<file path="src/rtl/hdc_class_pkg.sv">
// hdc_class_pkg: shared sizes, frame type and loader FSM states for the class-hypervector store.
package hdc_class_pkg;
  localparam int HV_FRAME_W       = 64;
  localparam int NUM_CLASSES      = 8;
  localparam int FRAMES_PER_CLASS = 3;
  localparam int CLASS_ID_W       = 3;
  localparam int FRAME_IDX_W      = 2;
  typedef logic [HV_FRAME_W-1:0] frame_t;
  typedef enum logic [1:0] {IDLE, CLEAR, LOAD, DONE} state_t;
endpackage

</file>
<file path="src/rtl/class_hvec_slot_mem.sv">
// class_hvec_slot_mem: flop array of class frames, one sync write port, bulk clear, comb read.
module class_hvec_slot_mem
  import hdc_class_pkg::*;
(
  input  logic                   clk,
  input  logic                   clr_i,
  input  logic                   we_i,
  input  logic [CLASS_ID_W-1:0]  wcls_i,
  input  logic [FRAME_IDX_W-1:0] wfrm_i,
  input  logic [HV_FRAME_W-1:0]  wdata_i,
  input  logic [CLASS_ID_W-1:0]  rcls_i,
  input  logic [FRAME_IDX_W-1:0] rfrm_i,
  output logic [HV_FRAME_W-1:0]  rdata_o
);
  frame_t mem_q [NUM_CLASSES][FRAMES_PER_CLASS];
  always_ff @(posedge clk) begin
    if (clr_i) begin
      for (int c = 0; c < NUM_CLASSES; c++)
        for (int f = 0; f < FRAMES_PER_CLASS; f++)
          mem_q[c][f] <= '0;
    end else if (we_i) begin
      mem_q[wcls_i][wfrm_i] <= wdata_i;
    end
  end
  // Unpopulated id/index combinations read as zero rather than aliasing a real slot.
  assign rdata_o = (int'(rcls_i) < NUM_CLASSES && int'(rfrm_i) < FRAMES_PER_CLASS)
                   ? mem_q[rcls_i][rfrm_i] : '0;
endmodule

</file>
<file path="src/rtl/class_hvec_loader.sv">
// class_hvec_loader: loads class hypervector frames from a valid/ready stream into the slot store.
// Define CLASS_HVEC_CLEAR_EN to zero every slot in a CLEAR pass before each load.
module class_hvec_loader
  import hdc_class_pkg::*;
(
  input  logic                   clk,
  input  logic                   rst_n,
  input  logic                   start,
  input  logic                   abort,
  input  logic                   in_valid,
  output logic                   in_ready,
  input  logic [HV_FRAME_W-1:0]  in_data,
  output logic                   busy,
  output logic                   done,
  input  logic [CLASS_ID_W-1:0]  frame_id,
  input  logic [FRAME_IDX_W-1:0] frame_index,
  output logic [HV_FRAME_W-1:0]  class_vec_out
);
`ifdef CLASS_HVEC_CLEAR_EN
  localparam state_t FIRST = CLEAR;
`else
  localparam state_t FIRST = LOAD;
`endif
  state_t state_q, state_d;
  logic [CLASS_ID_W-1:0] cls_q, cls_d, cls_nx;
  logic [FRAME_IDX_W-1:0] frm_q, frm_d, frm_nx;
  logic last_frm, last_slot, we;
  frame_t wdata;
  assign last_frm  = frm_q == FRAME_IDX_W'(FRAMES_PER_CLASS - 1);
  assign last_slot = last_frm && cls_q == CLASS_ID_W'(NUM_CLASSES - 1);
  assign frm_nx    = last_frm ? '0 : frm_q + 1'b1;
  assign cls_nx    = last_slot ? '0 : last_frm ? cls_q + 1'b1 : cls_q;
  always_comb begin
    state_d = state_q;
    cls_d   = cls_q;
    frm_d   = frm_q;
    we      = 1'b0;
    wdata   = in_data;
    case (state_q)
      IDLE: if (start && !abort) begin
        state_d = FIRST;
        cls_d   = '0;
        frm_d   = '0;
      end
      CLEAR: if (abort) state_d = IDLE;
      else begin
        we      = 1'b1;
        wdata   = '0;
        cls_d   = cls_nx;
        frm_d   = frm_nx;
        state_d = last_slot ? LOAD : CLEAR;
      end
      LOAD: if (abort) state_d = IDLE;
      else if (in_valid) begin
        we      = 1'b1;
        cls_d   = cls_nx;
        frm_d   = frm_nx;
        state_d = last_slot ? DONE : LOAD;
      end
      DONE: state_d = IDLE;
    endcase
  end
  always_ff @(posedge clk) begin
    if (!rst_n) begin
      state_q <= IDLE;
      cls_q   <= '0;
      frm_q   <= '0;
    end else begin
      state_q <= state_d;
      cls_q   <= cls_d;
      frm_q   <= frm_d;
    end
  end
  assign in_ready = state_q == LOAD;
  assign busy     = state_q == CLEAR || state_q == LOAD;
  assign done     = state_q == DONE;
  class_hvec_slot_mem u_mem (
    .clk     (clk),
    .clr_i   (!rst_n),
    .we_i    (we),
    .wcls_i  (cls_q),
    .wfrm_i  (frm_q),
    .wdata_i (wdata),
    .rcls_i  (frame_id),
    .rfrm_i  (frame_index),
    .rdata_o (class_vec_out)
  );
endmodule

</file>
<file path="config.mk">
export PLATFORM = asap7
export DESIGN_NAME = class_hvec_loader
export DESIGN_NICKNAME = d
export VERILOG_FILES = /design/src/rtl/hdc_class_pkg.sv /design/src/rtl/class_hvec_slot_mem.sv /design/src/rtl/class_hvec_loader.sv
export SDC_FILE = /design/constraint.sdc
export NUM_CORES = 2
export LEC_CHECK = 0
export BUFFER_PORTS_ARGS = -buffer_cell BUFx4_ASAP7_75t_R
export CORE_ASPECT_RATIO = 1.1
export CORE_MARGIN = 1.2
export CORE_UTILIZATION = 50
export CORNER = TC
export CTS_CLUSTER_SIZE = 10
export DETAILED_ROUTE_END_ITERATION = 7
export GPL_ROUTABILITY_DRIVEN = 0
export GPL_TIMING_DRIVEN = 0
export MAX_ROUTING_LAYER = M5
export PLACE_DENSITY = 0.76
export SYNTH_ARGS = -nofsm -noshare
export SYNTH_HDL_FRONTEND = slang
export SYNTH_SLANG_ARGS = --single-unit
</file>
<file path="constraint.sdc">
# times in ps, capacitances in fF
create_clock -name clk -period 888 [get_ports clk]
set_clock_uncertainty 15 [all_clocks]
set_input_delay 44.4 -clock clk [delete_from_list [all_inputs] [get_ports clk]]
set_output_delay 44.4 -clock clk [all_outputs]
set_load 2 [all_outputs]
</file>
==> impl_metrics.json <==
{
  "synth_top_area_frac": 0.389,
  "synthFlopType": "DFFHQNx1",
  "die_w_um": 48.2,
  "grt_pass1_wl_um": 58600,
  "yosysMostFrequentCell": "AO21x1",
  "pwr_density_cell_mw_per_mm2": 4270,
  "ctsHoldBuffers": 145,
  "vias_per_cell": 9.68,
  "drv_cap": 0,
  "drt-m2-wl_um": 12900,
  "post_drt_wl_per_cell_um": 4.15,
  "post_cts_resized": 0,
  "hold_end": "u_mem.mem_q[1][191]$_SDFFCE_PN0P_",
  "overflow": 0,
  "reg2regPathDepth": 6,
  "cp_max_fo": 10,
  "status": "finished, final reports clean",
  "dp_hpwl_um": 31500,
  "clock.fmax_mhz": 2100,
  "finalSetupTns_ps": 0,
  "synthTopCellsByCount": "AO21x1 (1959), DFFHQNx1 (1543), AND3x1 (1096), NOR2x1 (906), BUFx2 (796)",
  "hold_start": "in_data[63]",
  "slew-limit-headroom": 0.153,
  "postPlaceCellArea_mm2": 0.00118,
  "grt_pass1_vias": 83200,
  "drcViolationCount": 0,
  "ant_nets": 0,
  "crit_required_ps": 829,
  "clock_latency_ps": 127,
  "initialDrtViolationCount": 3313,
  "hold_class": "in2reg",
  "wl_m3_um": 20000,
  "r2r-end": "u_mem.mem_q[4][32]$_SDFFCE_PN0P_",
  "wirelength_um": 43400,
  "worst_ep_arrival_time_ps": 416,
  "drv_slew": 0,
  "hold_path_depth": 6,
  "ys_warn_count": 1,
  "power_mw": 5.43,
  "syn_area_mm2": 0.00116,
  "cts.sinks": 1543,
  "clockBufferDepth": 3,
  "async_flop_share": 0,
  "die_h_um": 52.8,
  "rows": 186,
  "cts_buffers": 172,
  "hold_viol_final": 0,
  "dp_slack_ps": 428,
  "setup_viol": 0,
  "synth_nets": 9587,
  "period_share": 0.535,
  "crit_path_start_kind": "input pin",
  "htree_levels": 4,
  "io_pins": 141,
  "drive_gt1_frac": 0.322,
  "yosys_register_bits": 1543,
  "n_antenna_cell": 0,
  "syn_inst": 9513,
  "end_kind": "primary output",
  "grt_max_degree": 17,
  "coreArea_mm2": 0.00230,
  "yosys-top-cells-area": "DFFHQNx1 (39%), AO21x1 (15%), AND3x1 (8.3%), OA211x2 (7.8%), NOR2x1 (6.9%)",
  "regToRegSetupSlack_ps": 456,
  "io_buffer_count": 139,
  "fin_crit_ps": 475,
  "synth.avg_cell_area_um2": 0.122,
  "grt.total_usage": 0.254,
  "path_class": "in2out",
  "max_slew.worst_pin.slew_ps": 271,
  "dr.pass1.iters": 7,
  "ys_seq_area_frac": 0.389,
  "ir_drop_mv": 2.63,
  "synth.distinct_cells": 30,
  "root_buffer": "BUFx16f",
  "top_layer_used": "M5",
  "yosys.area.top_type": "DFFHQNx1",
  "rsz0062_at_grt": "false",
  "wl_m4_um": 7850,
  "die_area_mm2": 0.00255,
  "leakage_nw": 1290,
  "cts_setup_buffers": 0,
  "vias": 101000,
  "clk_pin_slew_ps": 11,
  "start_util": 0.503,
  "worst_slack_ps": 413,
  "r2r_start": "state_q[0]$_SDFFE_PN0P_",
  "stdcell_area_mm2": 0.00127,
  "syn_to_final_growth_pct": 10.2,
  "cts_tree": "built",
  "fin_nets": 10000
}
metal layers:
metal / vias up / track usage
M4: 1491 / 0.0703
M2: 54200 / 0.429
M1: 33400 / -
M6: 0 / -
M3: 12000 / 0.389
M7: - / -
M5: 0 / 0.0689
worst max-delay path by stage:
stage / startpoint / to / slack [ps]
5_1_grt: frame_id[0] / class_vec_out[19] / 416
4_1_cts: frame_id[0] / class_vec_out[19] / 428
3_3_place_gp: frame_id[0] / class_vec_out[57] / 433
3_5_place_dp: frame_id[0] / class_vec_out[19] / 428
6_report: frame_id[0] / class_vec_out[23] / 413
2_1_floorplan: frame_id[0] / class_vec_out[23] / 576
stage by stage:
stage               utilization  hold slack (ps)  cells
floorplan                     -             51.0   9513
global placement          0.515             57.1  10100
detailed placement        0.515             56.9  10100
CTS                       0.554            0.150  10400
global route              0.554             11.3  10400
finish                    0.554             10.6  10400
worst max-delay path, cell delays in order:
cell and delay, ps:
BUFx6f 18, INVx2 26, BUFx3 47, BUFx2 72, BUFx2 60, AO21x1 29, AOI211x1 31, OR3x1 43
BUFx4 30
cell usage in the layout (no fill, tap or decap), types with 3 or more instances in the layout:
cell type,count
AND2x2,658
AND3x1,1096
AO211x2,4
AO21x1,1959
AO21x2,92
AO222x2,128
AOI211x1,128
BUFx2,941
BUFx24,176
BUFx3,239
BUFx4,139
BUFx4f,26
BUFx6f,12
CKINVDCx12,4
DFFHQNx1,1543
INVx1,651
NAND2x1,278
NAND2x2,3
NOR2x1,906
OA211x2,776
OA21x2,4
OR3x1,198
power by group:
part           switching [mW]  internal [mW]
clock                   0.884           1.99
combinational           0.297          0.184
sequential            0.00108           2.08
cell families (layout without fill, tap and decap cells):
group,Yosys count,after routing,synth area share
DFF,1543,1543,0.389
AOI/OAI and AO/OA,3095,3095,0.275
buffers and inverters,1728,2196,0.0973
xor gates and xnor gates,1,1,0.000139
and+or+nand+nor,3146,3146,0.238
state kept, by name (all words and copies together) (netlist names):
name / flops
u_mem.mem_q: 1536
cls_q: 3
frm_q: 2
state_q: 2
final cells by class:
cell class	instances	area (um2)
well taps	466	13.6
fillers	11500	1030
clock buffers	177	77.3
plain buffers	1073	83.7
multi-input cells	6242	594
flip-flops and latches	1543	450
inverters	655	28.8
clock inverters	7	1.92
repair buffers	284	24.8
Note: power is estimated with default switching activity, not from simulation.
